`config.mk`:
```
export PLATFORM = asap7
export DESIGN_NAME = mem_writer
export DESIGN_NICKNAME = d
export VERILOG_FILES = /design/src/rtl/watch_pkg.sv /design/src/rtl/pos_detect.sv /design/src/rtl/mem_writer.sv
export SDC_FILE = /design/constraint.sdc
export NUM_CORES = 1
export LEC_CHECK = 0
export ABC_AREA = 1
export BUFFER_PORTS_ARGS = -buffer_cell BUFx4_ASAP7_75t_R
export CORE_ASPECT_RATIO = 1.2
export CORE_MARGIN = 1
export CORE_UTILIZATION = 50
export CORNER = BC
export DETAILED_ROUTE_END_ITERATION = 16
export GPL_TIMING_DRIVEN = 0
export HOLD_SLACK_MARGIN = 15.0
export PLACE_DENSITY = 0.86
export SLEW_MARGIN = 15
export SYNTH_ARGS = -nofsm -noshare
export SYNTH_HDL_FRONTEND = slang
export SYNTH_SLANG_ARGS = --single-unit
```
`constraint.sdc`:
```
# times in ps, capacitances in fF
create_clock -name clk -period 195 [get_ports clk]
set_input_delay 19.5 -clock clk [delete_from_list [all_inputs] [get_ports clk]]
set_output_delay 19.5 -clock clk [all_outputs]
set_load 5 [all_outputs]
```
`src/rtl/watch_pkg.sv`:
```
// Shared watch types and snapshot record layout.
// Byte offsets are common to mem_writer and mem_reader.
package watch_pkg;

  typedef enum logic [1:0] {
    IDLE,
    WR_SEC,
    WR_MIN,
    DONE
  } mem_wr_state_t;

  localparam int unsigned REC_BYTES  = 2;
  localparam int unsigned SEC_OFFSET = 0;
  localparam int unsigned MIN_OFFSET = 1;

endpackage

```
`src/rtl/pos_detect.sv`:
```
// Rising-edge detector: one-cycle-wide pulse on 0->1 of sig.
// Rising-edge mirror of neg_detect.
module pos_detect (
  input  logic clk,
  input  logic rst,
  input  logic sig,
  output logic pos_sig
);

  logic r_sig_q;

  always_ff @(posedge clk or posedge rst) begin
    if (rst) r_sig_q <= 1'b0;
    else     r_sig_q <= sig;
  end

  assign pos_sig = sig & ~r_sig_q;

endmodule

```
`src/rtl/mem_writer.sv`:
```
// Snapshot writer: stores BCD time as {sec, min} byte pairs
// into an external byte-wide RAM via registered we/addr/wdata.
module mem_writer
  import watch_pkg::*;
#(
  parameter int SIZE     = 4,
  parameter int MAX_ADDR = 8,
  parameter int ADDR_W   = 8
) (
  input  logic                clk,
  input  logic                rst,
  input  logic                save,
  input  logic                clear,
  input  logic [SIZE-1:0]     seconds_units,
  input  logic [SIZE-1:0]     seconds_tens,
  input  logic [SIZE-1:0]     minutes_units,
  input  logic [SIZE-1:0]     minutes_tens,
  output logic                we,
  output logic [ADDR_W-1:0]   addr,
  output logic [2*SIZE-1:0]   wdata,
  output logic                busy,
  output logic                full,
  output logic [ADDR_W-1:0]   rec_count,
  output logic                overflow
);

  localparam logic [ADDR_W-1:0] LP_LAST =
    ADDR_W'(MAX_ADDR - REC_BYTES);
  localparam logic [ADDR_W-1:0] LP_STEP = ADDR_W'(REC_BYTES);
  localparam logic [ADDR_W-1:0] LP_SEC  = ADDR_W'(SEC_OFFSET);
  localparam logic [ADDR_W-1:0] LP_MIN  = ADDR_W'(MIN_OFFSET);

  mem_wr_state_t r_state, w_state_n;

  logic              w_save_rise;
  logic [ADDR_W-1:0] r_ptr, w_ptr_n;
  logic [ADDR_W-1:0] r_cnt, w_cnt_n;
  logic              r_full, w_full_n;
  logic              r_we, w_we_n;
  logic [ADDR_W-1:0] r_addr, w_addr_n;
  logic [2*SIZE-1:0] r_wdata, w_wdata_n;
  logic [2*SIZE-1:0] r_min, w_min_n;
  logic              r_ovf, w_ovf_n;

  pos_detect u_save_det (
    .clk     (clk),
    .rst     (rst),
    .sig     (save),
    .pos_sig (w_save_rise)
  );

  always_ff @(posedge clk or posedge rst) begin
    if (rst) begin
      r_state <= IDLE;
      r_ptr   <= '0;
      r_cnt   <= '0;
      r_full  <= 1'b0;
      r_we    <= 1'b0;
      r_addr  <= '0;
      r_wdata <= '0;
      r_min   <= '0;
      r_ovf   <= 1'b0;
    end else begin
      r_state <= w_state_n;
      r_ptr   <= w_ptr_n;
      r_cnt   <= w_cnt_n;
      r_full  <= w_full_n;
      r_we    <= w_we_n;
      r_addr  <= w_addr_n;
      r_wdata <= w_wdata_n;
      r_min   <= w_min_n;
      r_ovf   <= w_ovf_n;
    end
  end

  // Outputs are registered: each branch sets what the RAM sees next cycle.
  always_comb begin
    w_state_n = r_state;
    w_ptr_n   = r_ptr;
    w_cnt_n   = r_cnt;
    w_full_n  = r_full;
    w_we_n    = 1'b0;
    w_addr_n  = r_addr;
    w_wdata_n = r_wdata;
    w_min_n   = r_min;
    w_ovf_n   = 1'b0;
    unique case (r_state)
      IDLE: begin
        if (clear) begin
          w_ptr_n  = '0;
          w_cnt_n  = '0;
          w_full_n = 1'b0;
        end else if (w_save_rise) begin
          if (r_full) begin
            w_ovf_n = 1'b1;
          end else begin
            w_state_n = WR_SEC;
            w_we_n    = 1'b1;
            w_addr_n  = r_ptr + LP_SEC;
            w_wdata_n = {seconds_tens, seconds_units};
            w_min_n   = {minutes_tens, minutes_units};
          end
        end
      end
      WR_SEC: begin
        w_state_n = WR_MIN;
        w_we_n    = 1'b1;
        w_addr_n  = r_ptr + LP_MIN;
        w_wdata_n = r_min;
      end
      WR_MIN: begin
        w_state_n = DONE;
      end
      DONE: begin
        w_state_n = IDLE;
        w_ptr_n   = r_ptr + LP_STEP;
        w_cnt_n   = r_cnt + 1'b1;
        w_full_n  = (r_ptr == LP_LAST);
      end
      default: w_state_n = IDLE;
    endcase
  end

  assign we        = r_we;
  assign addr      = r_addr;
  assign wdata     = r_wdata;
  assign busy      = (r_state != IDLE);
  assign full      = r_full;
  assign rec_count = r_cnt;
  assign overflow  = r_ovf;

endmodule

```
`asap7_excerpts/config.mk`:
```
# Some lines of asap7/config.mk
# The design's config.mk overrides what is set with ?=.
export DONT_USE_CELLS          = *x1p*_ASAP7* *xp*_ASAP7*
export DONT_USE_CELLS          += SDF* ICG*
export IO_PLACER_H             ?= M4
export IO_PLACER_V             ?= M5
export PLACE_DENSITY ?= 0.60
export MIN_ROUTING_LAYER       ?= M2
export MIN_CLK_ROUTING_LAYER   ?= M4
export MAX_ROUTING_LAYER       ?= M7
```
`asap7_excerpts/tech.lef`:
```
# Some lines of asap7/lef/asap7_tech_1x_201209.lef
LAYER M1
  TYPE ROUTING ;
  DIRECTION VERTICAL ;
  PITCH 0.036 ;
  WIDTH 0.018 ;
END M1
LAYER M2
  TYPE ROUTING ;
  DIRECTION HORIZONTAL ;
  WIDTH 0.018 ;
  PITCH 0.045 0.036 ;
END M2
LAYER M3
  TYPE ROUTING ;
  DIRECTION VERTICAL ;
  PITCH 0.036 ;
  WIDTH 0.018 ;
END M3
LAYER M4
  TYPE ROUTING ;
  DIRECTION HORIZONTAL ;
  PITCH 0.048 ;
  WIDTH 0.024 ;
END M4
LAYER M5
  TYPE ROUTING ;
  DIRECTION VERTICAL ;
  PITCH 0.048 ;
  WIDTH 0.024 ;
END M5
LAYER M6
  TYPE ROUTING ;
  DIRECTION HORIZONTAL ;
  PITCH 0.064 ;
  WIDTH 0.032 ;
END M6
LAYER M7
  TYPE ROUTING ;
  DIRECTION VERTICAL ;
  PITCH 0.064 ;
  WIDTH 0.032 ;
  TYPE ROUTING ;
  DIRECTION VERTICAL ;
END M7
# Some lines of asap7/lef/asap7sc7p5t_28_R_1x_220121a.lef
SITE asap7sc7p5t
  CLASS CORE ;
  SIZE 0.054 BY 0.270 ;
END asap7sc7p5t
```
`asap7_excerpts/setRC.tcl`:
```
# Some lines of asap7/setRC.tcl
# kohm/um and fF/um, for estimates until the routed wires are extracted.
set_layer_rc -layer M2 -resistance 4.62311E-02 -capacitance 1.84542E-01
set_layer_rc -layer M3 -resistance 3.63251E-02 -capacitance 1.53955E-01
set_layer_rc -layer M4 -resistance 2.03083E-02 -capacitance 1.89434E-01
set_layer_rc -layer M5 -resistance 1.93005E-02 -capacitance 1.71593E-01
set_layer_rc -layer M6 -resistance 1.18619E-02 -capacitance 1.76146E-01
set_layer_rc -layer M7 -resistance 1.25311E-02 -capacitance 1.47030E-01
set_wire_rc -signal -resistance 3.23151E-02 -capacitance 1.73323E-01
set_wire_rc -clock -resistance 5.13971E-02 -capacitance 1.44549E-01
```
`asap7_excerpts/cells.lib`:
```
/* Parts of the Liberty data used for synthesis and timing (excerpt, values as in the source).
   Cells: for some kinds of gate, the type with the most instances after synthesis (run 1). It also
   covers part of the worst setup path after layout (run 1). Some of that path's arcs have their
   delay table, in full. Units and nominal conditions, the same in each file, are given once.
   Everything else is left out. */
/* asap7/lib/NLDM/asap7sc7p5t_INVBUF_RVT_FF_nldm_220122.lib.gz */
library (asap7sc7p5t_INVBUF_RVT_FF_nldm_211120) {
  delay_model : table_lookup;
  capacitive_load_unit (1,ff);
  leakage_power_unit : "1pW";
  time_unit : "1ps";
  voltage_unit : "1V";
  nom_temperature : 0;
  nom_voltage : 0.77;
  operating_conditions (PVT_0P77V_0C) {
    process : 1;
    temperature : 0;
    voltage : 0.77;
  }
  lu_table_template (delay_template_7x7_x1) {
    variable_1 : input_net_transition;
    variable_2 : total_output_net_capacitance;
  }
  cell (BUFx3_ASAP7_75t_R) {
    area : 0.08748;
    pin (Y) {
      direction : output;
      function : "A";
      timing () {
        related_pin : "A";
        timing_sense : positive_unate;
        timing_type : combinational;
        cell_rise (delay_template_7x7_x1) {
          index_1 ("5, 10, 20, 40, 80, 160, 320");
          index_2 ("1.44, 2.88, 5.76, 11.52, 23.04, 46.08, 92.16");
          values ( \
            "11.5991, 13.2707, 16.1685, 21.4832, 31.7658, 52.1587, 92.8633", \
            "13.1278, 14.7776, 17.6644, 22.9715, 33.2555, 53.6453, 94.3518", \
            "15.8255, 17.495, 20.3944, 25.6585, 35.9459, 56.3511, 97.0527", \
            "19.397, 21.1285, 24.0605, 29.4169, 39.6587, 60.0748, 100.767", \
            "24.01, 25.8579, 28.8689, 34.2457, 44.549, 64.9698, 105.804", \
            "29.7434, 31.8028, 35.0564, 40.4207, 50.6544, 71.1613, 111.883", \
            "36.184, 38.5544, 42.1955, 48.0169, 58.3653, 78.6883, 119.356" \
          );
        }
      }
    }
    pin (A) {
      direction : input;
      capacitance : 0.693513;
    }
  }
  cell (INVx1_ASAP7_75t_R) {
    area : 0.04374;
    leakage_power () {
      value : 32.6162;
    }
    pin (Y) {
      direction : output;
      function : "!A";
    }
    pin (A) {
      direction : input;
      capacitance : 0.683716;
    }
  }
}
/* asap7/lib/NLDM/asap7sc7p5t_OA_RVT_FF_nldm_211120.lib.gz */
library (asap7sc7p5t_OA_RVT_FF_nldm_211120) {
  lu_table_template (delay_template_7x7_x1) {
    variable_1 : input_net_transition;
    variable_2 : total_output_net_capacitance;
  }
  cell (OAI21x1_ASAP7_75t_R) {
    area : 0.11664;
    pin (Y) {
      direction : output;
      function : "(!A1 * !A2) + (!B)";
      timing () {
        related_pin : "A2";
        timing_sense : negative_unate;
        timing_type : combinational;
        cell_rise (delay_template_7x7_x1) {
          index_1 ("5, 10, 20, 40, 80, 160, 320");
          index_2 ("0.72, 1.44, 2.88, 5.76, 11.52, 23.04, 46.08");
          values ( \
            "7.62249, 9.5004, 13.1941, 20.5259, 35.1274, 64.3086, 122.646", \
            "8.79694, 10.7015, 14.4116, 21.754, 36.3768, 65.5727, 123.861", \
            "10.6223, 12.7978, 16.8088, 24.1873, 38.8103, 68.0325, 126.366", \
            "13.2696, 15.9262, 20.5735, 28.794, 43.4584, 72.717, 131.206", \
            "17.2274, 20.5181, 26.2519, 36.0986, 52.9224, 82.4706, 140.835", \
            "23.354, 27.4966, 34.5892, 46.7621, 66.4664, 100.974, 160.968", \
            "32.9131, 38.2257, 47.4283, 62.7154, 87.3468, 128.026, 197.173" \
          );
        }
      }
    }
    pin (A1) {
      direction : input;
      capacitance : 1.23921;
    }
    pin (A2) {
      direction : input;
      capacitance : 1.07892;
    }
    pin (B) {
      direction : input;
      capacitance : 1.37889;
    }
  }
}
/* asap7/lib/NLDM/asap7sc7p5t_SIMPLE_RVT_FF_nldm_211120.lib.gz */
library (asap7sc7p5t_SIMPLE_RVT_FF_nldm_250407) {
  lu_table_template (delay_template_7x7) {
    variable_1 : input_net_transition;
    variable_2 : total_output_net_capacitance;
  }
  cell (NAND2x1_ASAP7_75t_R) {
    area : 0.08748;
    cell_leakage_power : 73.0228;
    leakage_power () {
      value : 73.0228;
    }
    pin (Y) {
      direction : output;
      function : "(!A) + (!B)";
      timing () {
        related_pin : "B";
        timing_sense : negative_unate;
        timing_type : combinational;
        cell_fall (delay_template_7x7) {
          index_1 ("5, 10, 20, 40, 80, 160, 320");
          index_2 ("0.72, 1.44, 2.88, 5.76, 11.52, 23.04, 46.08");
          values ( \
            "5.07962, 6.60964, 9.56679, 15.401, 26.994, 50.1675, 96.4414", \
            "6.2146, 8.04685, 11.0664, 16.9149, 28.5445, 51.6913, 98.0291", \
            "7.52647, 9.95867, 13.8238, 19.9753, 31.6101, 54.7895, 101.113", \
            "9.01385, 12.2779, 17.3905, 25.3686, 37.7962, 60.9974, 107.375", \
            "10.4924, 14.7092, 21.5665, 32.2384, 48.427, 73.4517, 119.847", \
            "11.2839, 16.9624, 26.0131, 40.2937, 61.8858, 94.5008, 144.766", \
            "10.0819, 17.6799, 29.8127, 48.5209, 77.6413, 121.129, 186.739" \
          );
        }
      }
    }
    pin (A) {
      direction : input;
      capacitance : 1.07898;
    }
    pin (B) {
      direction : input;
      capacitance : 1.08055;
    }
  }
}
/* asap7/lib/NLDM/asap7sc7p5t_SEQ_RVT_FF_nldm_220123.lib */
library (asap7sc7p5t_SEQ_RVT_FF_nldm_220123) {
  cell (DFFASRHQNx1_ASAP7_75t_R) {
    area : 0.37908;
    leakage_power () {
      value : 190.671;
    }
    pin (QN) {
      direction : output;
      function : "IQN";
    }
    pin (CLK) {
      direction : input;
      capacitance : 0.503152;
    }
    pin (D) {
      direction : input;
      capacitance : 0.623429;
    }
    pin (RESETN) {
      direction : input;
      capacitance : 0.802909;
    }
    pin (SETN) {
      direction : input;
      capacitance : 1.16446;
    }
    ff (IQN,IQNN) {
      clear : "!SETN";
      clocked_on : "CLK";
      next_state : "!D";
      preset : "!RESETN";
    }
  }
}
```
Word level (Yosys, flattened, before mapping)
Index checks and enable logic that the tools add are counted.
{"block": "classes", "n_addsub": 3, "n_bitwise": 4, "muxes": 25, "n_reduce_logical": 8, "n_eq_ne": 8}
{"op": "one-hot mux 8 bit (2 select lines)", "n": 4}
{"op": "2-to-1 mux 8 bit", "n": 7}
{"op": "adder 8 x 1 -> 8 bit (second input constant)", "n": 2}
{"op": "adder 8 x 2 -> 8 bit (second input constant)", "n": 1}
{"op": "equality test 8 x 3 -> 1 bit (second input constant)", "n": 1}
{"op": "2-to-1 mux 1 bit", "n": 8}
{"op": "one-hot mux 2 bit (4 select lines)", "n": 1}
{"op": "AND reduction 4 bit", "n": 2}
{"op": "2-to-1 mux 2 bit", "n": 3}
{"op": "inequality test 2 bit (second input constant)", "n": 3}
{"op": "nonzero test 2 bit", "n": 3}
{"op": "equality test 2 bit (second input constant)", "n": 2}
{"op": "one-hot mux 1 bit (2 select lines)", "n": 2}
{"op": "NOT 1 bit", "n": 3}
{"op": "AND reduction 3 bit", "n": 1}
{"op": "equality test 2 x 1 -> 1 bit (second input constant)", "n": 1}
{"op": "logical NOT 2 bit", "n": 1}
{"op": "inequality test 2 x 1 -> 1 bit (second input constant)", "n": 1}
{"op": "AND reduction 2 bit", "n": 1}
{"op": "bitwise AND 1 bit", "n": 1}
{"block": "word_totals", "wordCells": 58, "inputBits": 20, "out_inout_bits": 28, "ff_bits": 46}

Logic depth before layout (Yosys ltp)
Gate-level depths: netlist (run 1).
{"block": "logic_depth", "word_depth": 5, "depth_mapped": 7, "mapped_depth_nobuf": 6}

Cells and area by module
From an unflattened synthesis (run 1), not the netlist that was laid out.
{"block": "hier_totals", "cells_unflattened": 237, "hier_area_um2": 35.371}
{"module": "mem_writer", "seq_area_each_um2": 16.680, "n_inst": 1, "cells_per_inst": 233, "area_each_um2": 34.759}
{"module": "pos_detect", "seq_area_each_um2": 0.379, "n_inst": 1, "cells_per_inst": 4, "area_each_um2": 0.612}

Least setup slack after synthesis (run 1)
No wires, ideal clock.
{"block": "synth_timing", "kind": "register to register", "from": "register r_state[1]", "to": "register r_addr[7], in the netlist addr[7]", "arrival_time_ps": 160.6, "slack_ps": 18.9, "n_path_buf": 1, "setup_time_ps": 15.5, "period_less_slack_ps": 176.1, "t_required_ps": 179.5, "stages_incl_launch_ff": 8, "path_cell_list": "DFFASRHQNx1 > NAND2x2 > INVx4 > OAI21x1 > NAND2x2 > BUFx6f > NAND2x1 > OAI21x1"}
{"block": "synth_between", "elab_chain_len": 3, "elab_cells_between_ends": 8, "classes_between": "4 x eq/ne; 1 x mux; 3 x reduce/logical"}
{"element": "start: declaration", "line": "mem_writer.sv:33", "rtl": "mem_wr_state_t r_state, w_state_n;"}
{"element": "start signal: assignment", "line": "mem_writer.sv:64", "rtl": "r_state <= w_state_n;"}
{"element": "equality test 2 x 1 -> 1 bit or logical NOT 2 bit (tied branches)", "line": "mem_writer.sv:87", "rtl": "unique case (r_state)"}
{"element": "nonzero test 2 bit (no source line), or another cell as far along"}
{"element": "AND reduction 4 bit (no source line)"}
{"element": "end signal: assignment", "line": "mem_writer.sv:69", "rtl": "r_addr <= w_addr_n;"}
{"element": "end: declaration", "line": "mem_writer.sv:40", "rtl": "logic [ADDR_W-1:0] r_addr, w_addr_n;"}
Several ways; a longest one is shown, not always the timed one.
A chain may end at the register's enable or synchronous reset.

Final worst setup path (run 1)
{"block": "layout_timing", "from": "register r_state[1]", "to": "register r_wdata[7], in the netlist wdata[7]"}
{"block": "layout_between", "elab_chain_len": 3, "elab_cells_between_ends": 8, "classes_between": "4 x eq/ne; 1 x mux; 3 x reduce/logical"}
{"element": "equality test 2 x 1 -> 1 bit or logical NOT 2 bit (tied branches)", "line": "mem_writer.sv:87"}
{"element": "nonzero test 2 bit (no source line), or another cell as far along"}
{"element": "AND reduction 4 bit (no source line)"}
{"element": "end signal: assignment", "line": "mem_writer.sv:70", "rtl": "r_wdata <= w_wdata_n;"}
{"element": "end: declaration", "line": "mem_writer.sv:41", "rtl": "logic [2*SIZE-1:0] r_wdata, w_wdata_n;"}
Several ways; a longest one is shown, not always the timed one.

The excerpt's cells in the synthesized netlist (run 1)
{"cell": "DFFASRHQNx1", "n": 45, "area_um2": 17.059}
{"cell": "NAND2x1", "n": 45, "area_um2": 3.937}
{"cell": "INVx1", "n": 38, "area_um2": 1.662}
{"cell": "OAI21x1", "n": 34, "area_um2": 3.966}
{"cell": "BUFx3", "n": 3, "area_um2": 0.262}
{"cell": "types not in the excerpt (22)", "n": 71, "area_um2": 7.625}
{"cell": "all cells", "n": 236, "area_um2": 34.511}

Cell delays on the worst setup path of the routed design (run 1)
With extracted wires. A load is pins plus wire; the timer also models wire resistance, so a delay can differ from the table's value at that load.
{"block": "layout_launch", "kind": "register to register", "launch_clock_arrival_ps": 39.9}
{"cell": "DFFASRHQNx1", "arc": "CLK -> QN", "edge_in_out": "rise -> fall", "wire_delay_in_ps": 0.0, "in_slew_ps": 30.0, "fanout": 4, "load_fF": 7.69, "arc_delay_ps": 67.7}
{"cell": "NAND2x1", "arc": "A -> Y", "edge_in_out": "fall -> rise", "wire_delay_in_ps": 0.4, "in_slew_ps": 51.6, "fanout": 8, "load_fF": 8.96, "arc_delay_ps": 45.2}
{"cell": "BUFx3", "arc": "A -> Y", "edge_in_out": "rise -> rise", "wire_delay_in_ps": 0.4, "in_slew_ps": 66.4, "fanout": 10, "load_fF": 8.86, "arc_delay_ps": 29.9}
{"cell": "NAND2x1", "arc": "B -> Y", "edge_in_out": "rise -> fall", "wire_delay_in_ps": 0.3, "in_slew_ps": 22.6, "fanout": 1, "load_fF": 0.67, "arc_delay_ps": 7.5}
{"cell": "OA21x2", "arc": "B -> Y", "edge_in_out": "fall -> fall", "wire_delay_in_ps": 0.0, "in_slew_ps": 9.4, "fanout": 1, "load_fF": 1.33, "arc_delay_ps": 13.7}
{"cell": "OAI21x1", "arc": "A2 -> Y", "edge_in_out": "fall -> rise", "wire_delay_in_ps": 0.1, "in_slew_ps": 8.1, "fanout": 1, "load_fF": 0.81, "arc_delay_ps": 8.6}
{"block": "layout_path_end", "arrival_time_ps": 214.0, "t_required_ps": 221.6, "slack_ps": 7.7}

==> results of run 1 <==
## sequential cells by signal, indices dropped and copies added (netlist names)
register            cells
rec_count               8
r_min                   8
r_state                 2
we                      1
u_save_det.r_sig_q      1
overflow                1
addr                    8
full                    1
r_ptr                   7
wdata                   8
## layout make-up
type,count,share of cell area
Tap cell,66,0.0415
Tie cell,45,0.0424
Buffer,9,0.0192
Inverter,39,0.0377
Timing Repair Buffer,79,0.161
Sequential cell,45,0.368
Clock buffer,7,0.0110
Multi-Input combinational cell,142,0.318
Clock inverter,1,0.00189
## per-layer routing
layer / global-route usage / part of all wire / routed length [µm] / vias to the layer above
M7: 0 / 0 / 0 / -
M6: 0 / 0 / 0 / 0
M5: 0.0242 / 0.042 / 25 / 0
M4: 0.0289 / 0.093 / 55 / 29
M3: 0.157 / 0.50 / 298 / 114
M2: 0.160 / 0.36 / 213 / 1249
M1: - / - / - / 945
## cells in the final DEF (no fill, tap or decap), drive strengths merged, types with 2 or more instances in the layout
master,synthesis,routed
DFFASRHQN,45,45
TIEHI,1,45
NOR2,18,18
INV,39,40
OAI22,2,2
OAI21,34,34
OA21,13,13
NAND3,5,5
AND3,2,2
AND2,6,6
AO21,5,5
NAND2,47,47
BUF,9,95
AOI21,3,3
XOR2,2,2
## logic make-up after synthesis
kind of cell              after synthesis  share of synthesized area
other                                   1                    0.00127
and+or+nand+nor                        81                      0.226
DFF                                    45                      0.494
xor gates and xnor gates                3                     0.0139
buffers and inverters                  48                     0.0765
AOI/OAI and AO/OA                      58                      0.188
## where the power goes
part,internal [mW],switching [mW],total [mW]
Clock,0.0513,0.109,0.161
Sequential,0.479,0.101,0.581
Combinational,0.392,0.565,0.957
## per-stage QoR
step / util / cells / cell area, µm² / hold WS [ps] / total power [mW]
6_report: 0.694 / 433 / 46.4 / 17.8 / 1.70
5_1_grt: 0.694 / 433 / 46.4 / 16.0 / 1.76
4_1_cts: 0.694 / 433 / 46.4 / 16.8 / 1.71
3_5_place_dp: 0.652 / 395 / 43.6 / 27.3 / 1.54
3_3_place_gp: 0.645 / 393 / 43.2 / 27.3 / 1.53
2_1_floorplan: - / 280 / 36.4 / 9.53 / 1.32
## how the worst max path moves through the flow
stage                            from              endpoint
3_3_place_gp   r_state[1]$_DFFE_PP0P_  wdata[7]$_DFFE_PP0P_
4_1_cts        r_state[1]$_DFFE_PP0P_  wdata[7]$_DFFE_PP0P_
3_5_place_dp   r_state[1]$_DFFE_PP0P_  wdata[7]$_DFFE_PP0P_
6_report       r_state[1]$_DFFE_PP0P_  wdata[7]$_DFFE_PP0P_
2_1_floorplan  r_state[1]$_DFFE_PP0P_   addr[7]$_DFFE_PP0P_
5_1_grt        r_state[1]$_DFFE_PP0P_  wdata[7]$_DFFE_PP0P_
## worst reg2reg max path, stage by stage, from the launching register on
cell         delay, ps
DFFASRHQNx1         68
NAND2x1             46
BUFx3               30
NAND2x1              8
OA21x2              14
OAI21x1              9
==> results.cfg, run 1 <==
[sta]
finalSetupViolations = 0
layout_setup_ws_ps = 7.67
fin_crit_sh = 0.961
rsz0062_at_grt = no
relSlewSlack = 0.746
clock_skew_ps = 4.34
report.final.slew_viol_count = 0
fin_crit_ps = 187
fmaxAchievable_mhz = 5340
setup_tns_ps = 0
tightest_slew_ps = 81.2
finalHoldViolations = 0

[routing]
drc_errors = 0
finalWirelength_um = 592
detail-route-antenna-nets = 0
viasPerCell = 5.40
first_pass_iters = 2
drtIter0Drc = 54
detail_route.wl_per_cell_um = 1.37
vias = 2337

[power_and_ir_drop]
ir_drop_v = 0.0117
p_leak_nw = 22.3
power.density_nw_per_um2 = 36600

[worst_setup_path]
cp_top_family = flip-flops
cp_data_arrival_time_ps = 214
rr_startpoint = r_state[1]$_DFFE_PP0P_
critPathMostFrequentCell = NAND2x1
path_class = reg2reg
r2r_slack_ps = 8
end_kind = register
worstRegToRegCells = 5
worstPathRequired_ps = 222
cp_slowest_cell = DFFASRHQNx1
crit_chain = NAND2x1, BUFx3, NAND2x1, OA21x2, OAI21x1
crit_fanout = 10
cp.depth = 5
start_kind = register
reg2reg_to = wdata[7]$_DFFE_PP0P_
cp_num_buf_inv = 1
max_stage_delay_ps = 68

[clocking]
postCtsSetupRepairBufs = 0
postCtsHoldBufs = 30
clk_pin_slew_ps = 30
cts_tree = built
cts_root_buf = BUFx2
clock_sinks = 45
clockBufferDepth = 2
postCtsResizedCells = 0
insertion_delay_ps = 41
cts_made_buffers = 5
cts.htree.levels = 2

[place]
io_buffer_count = 47
hpwlAfterDp_um = 447
dp_slack_ps = 12.2
place.gp.congestion = 0.547

[die]
row_count = 33
initial_utilization = 0.516
ios = 48
fp.dieW_um = 9.58
dieArea_um2 = 106
die_h_um = 11.1
core-area_um2 = 66.9

[synthesis]
yosysTopAreaCell = DFFASRHQNx1
yosysUniqueCellTypes = 27
ys_ff_latch = 45
async_flop_share = 1.00
ys.flop_type = DFFASRHQNx1
synthTopCellsByCount = DFFASRHQNx1 (45), NAND2x1 (45), INVx1 (38), OAI21x1 (34), NOR2x1 (17)
yosys_warnings = 1
synth_cells = 236
ys_seq_area_frac = 0.494
ys_top_cells_by_area = DFFASRHQNx1 (49%), OAI21x1 (11%), NAND2x1 (11%)
syn_avg_cell_area_um2 = 0.146
yosysTopAreaCellShare = 0.494
syn_area_um2 = 34.5

[cells_and_area]
syn_to_final_growth_pct = 34.5
layout-drive-gt1-share = 0.335
multiInputGateArea_um2 = 14.8
n_fill_cell = 358
regArea_um2 = 17.1
final_nets = 386
diodes = 0

[global_routing]
grt_max_degree = 20
grt_usage = 0.0757
grt_overflow = 0
grt_pass1_wl_mm = 1.05
grt_pass1_vias = 2385

[min_path]
hp-class = in2reg
hold_depth = 4
whs_endpoint = r_min[7]$_DFFE_PP0P_
min_from = minutes_tens[3]

[run]
drv_cap = 0

[run_status]
outcome = completed
Note: power is estimated with default switching activity, not from simulation.
==> inputs of run 2 (changes only) <==
--- a/config.mk
+++ b/config.mk
@@ -7,7 +7,6 @@
 export LEC_CHECK = 0
 export ABC_AREA = 1
 export BUFFER_PORTS_ARGS = -buffer_cell BUFx4_ASAP7_75t_R
-export CORE_ASPECT_RATIO = 1.2
 export CORE_MARGIN = 1
 export CORE_UTILIZATION = 50
 export CORNER = BC
==> constraint.sdc (replaced) <==
# times in ps, capacitances in fF
create_clock -name clk -period 195 [get_ports clk]
set_input_delay 19.5 -clock clk [delete_from_list [all_inputs] [get_ports clk]]
set_output_delay 19.5 -clock clk [all_outputs]
set_load 1 [all_outputs]
==> results.cfg, run 2 (same netlist as run 1, synthesis figures left out) <==
[sta]
finalSetupViolations = 0
hold_slack_ps = 17.3
relSlewSlack = 0.719
clock_skew_ps = 4.19
finalHoldViolations = 0
fmaxAchievable_mhz = 5300
setup_tns_ps = 0
report.final.slew_viol_count = 0
rsz0062_at_grt = no
fin_crit_ps = 189
tightest_slew_ps = 90.0
fin_crit_sh = 0.968

[cells_and_area]
regArea_um2 = 17.1
syn_to_final_growth_pct = 34.1
diodes = 0
final_cell_mix = BUFx4 (47), NAND2x1 (45), DFFASRHQNx1 (45), TIEHIx1 (45), BUFx2 (39)
multiInputGateArea_um2 = 14.8
n_fill_cell = 333
final_common_cell = BUFx4
layout-drive-gt1-share = 0.335
final_nets = 387

[worst_setup_path]
crit_chain = NAND2x1, BUFx3, NAND2x1, OA21x2, OAI21x1
start_kind = register
rr_startpoint = r_state[1]$_DFFE_PP0P_
cp_data_arrival_time_ps = 215
crit_fanout = 10
max_stage_delay_ps = 68
worstPathRequired_ps = 221
critPathMostFrequentCell = NAND2x1
worstRegToRegCells = 5
path_class = reg2reg
reg2reg_to = wdata[7]$_DFFE_PP0P_
r2r_slack_ps = 6
cp_slowest_cell = DFFASRHQNx1
end_kind = register

[die]
core-area_um2 = 66.9
row_count = 30
die_h_um = 10.3
dieArea_um2 = 106
initial_utilization = 0.516
fp.dieW_um = 10.3
ios = 48

[global_routing]
grt_pass1_vias = 2276
grt_pass1_wl_mm = 1.02
grt_usage = 0.0728
grt_overflow = 0
grt_max_degree = 46

[min_path]
whs_endpoint = u_save_det.r_sig_q$_DFF_PP0_
hold_depth = 4
hp-class = in2reg
min_from = save

[routing]
finalWirelength_um = 604
first_pass_iters = 3
vias = 2433
detail-route-antenna-nets = 0
detail_route.wl_per_cell_um = 1.41
drc_errors = 0
drtIter0Drc = 37
viasPerCell = 5.70

[power_and_ir_drop]
power.density_nw_per_um2 = 34800
ir_drop_v = 0.0107
p_leak_nw = 22.3

[run]
drv_cap = 0

[clocking]
cts.htree.levels = 2
cts_tree = built
clockBufferDepth = 2
postCtsHoldBufs = 28
cts_root_buf = BUFx2
insertion_delay_ps = 41
clk_pin_slew_ps = 30
clock_sinks = 45
postCtsResizedCells = 0
cts_made_buffers = 5
postCtsSetupRepairBufs = 0

[place]
place.gp.congestion = 0.532
hpwlAfterDp_um = 441
io_buffer_count = 47

[run_status]
outcome = completed
[run 2: changes by cell type in the layout (fill, tap and decap cells not counted)]
cell     delta
BUFx6f      +1
BUFx2       -1
BUFx12f     -1
BUFx10      -1
INVx4       -1
INVx3       +1
BUFx12      +2
[run 2: cell type report]
| class | count | area share |
|---|---|---|
| clock buffer | 6 | 0.0129 |
| inverter | 39 | 0.0378 |
| multi-input combinational | 142 | 0.319 |
| timing repair buffer | 80 | 0.161 |
| sequential | 45 | 0.369 |
| tap | 60 | 0.0378 |
| tie | 45 | 0.0425 |
| clock inverter | 1 | 0.00157 |
| buffer | 9 | 0.0192 |
[run 2: worst max-delay path by stage]
stage	from	cells after the start	slack [ps]	to
after floorplan	r_state[1]$_DFFE_PP0P_	5	21	wdata[7]$_DFFE_PP0P_
after global placement	r_state[1]$_DFFE_PP0P_	5	13	wdata[7]$_DFFE_PP0P_
after detailed placement	r_state[1]$_DFFE_PP0P_	5	12	wdata[7]$_DFFE_PP0P_
after CTS	r_state[1]$_DFFE_PP0P_	5	6	wdata[7]$_DFFE_PP0P_
after global routing	r_state[1]$_DFFE_PP0P_	5	0.5	wdata[7]$_DFFE_PP0P_
final	r_state[1]$_DFFE_PP0P_	5	6	wdata[7]$_DFFE_PP0P_
[run 2: critical path: cells and delay by family (launching register included)]
kind,cells,cell delay [ps]
DFF,1,68
buffers and inverters,1,30
and+or+nand+nor,2,54
AOI/OAI and AO/OA,2,22
[run 2: metrics by stage]
| step | power (mW) | std cells | area (µm²) | util | setup slack, ps |
|---|---|---|---|---|---|
| after floorplan | 1.21 | 280 | 36.4 | - | 20.8 |
| after global routing | 1.67 | 427 | 46.3 | 0.692 | 0.472 |
| after global placement | 1.41 | 387 | 43.0 | 0.642 | 12.9 |
| final | 1.61 | 427 | 46.3 | 0.692 | 6.26 |
| after detailed placement | 1.42 | 387 | 43.0 | 0.642 | 12.2 |
| after CTS | 1.61 | 422 | 45.7 | 0.683 | 5.84 |
[run 2: routing by layer]
layer,track usage,vias to the layer above,share of wire,wire (µm)
M2,0.156,1307,0.36,215
M5,0.0245,0,0.038,23
M1,-,946,-,-
M3,0.149,144,0.52,315
M6,0,0,0,0
M4,0.0258,36,0.081,49
M7,0,-,0,0
[run 2: power by group]
part	switching, mW	leakage [nW]	total (mW)	internal [mW]
Combinational	0.455	16.9	0.845	0.390
Sequential	0.103	4.92	0.582	0.479
Clock	0.109	0.495	0.182	0.0726
Total	0.667	22.3	1.61	0.942
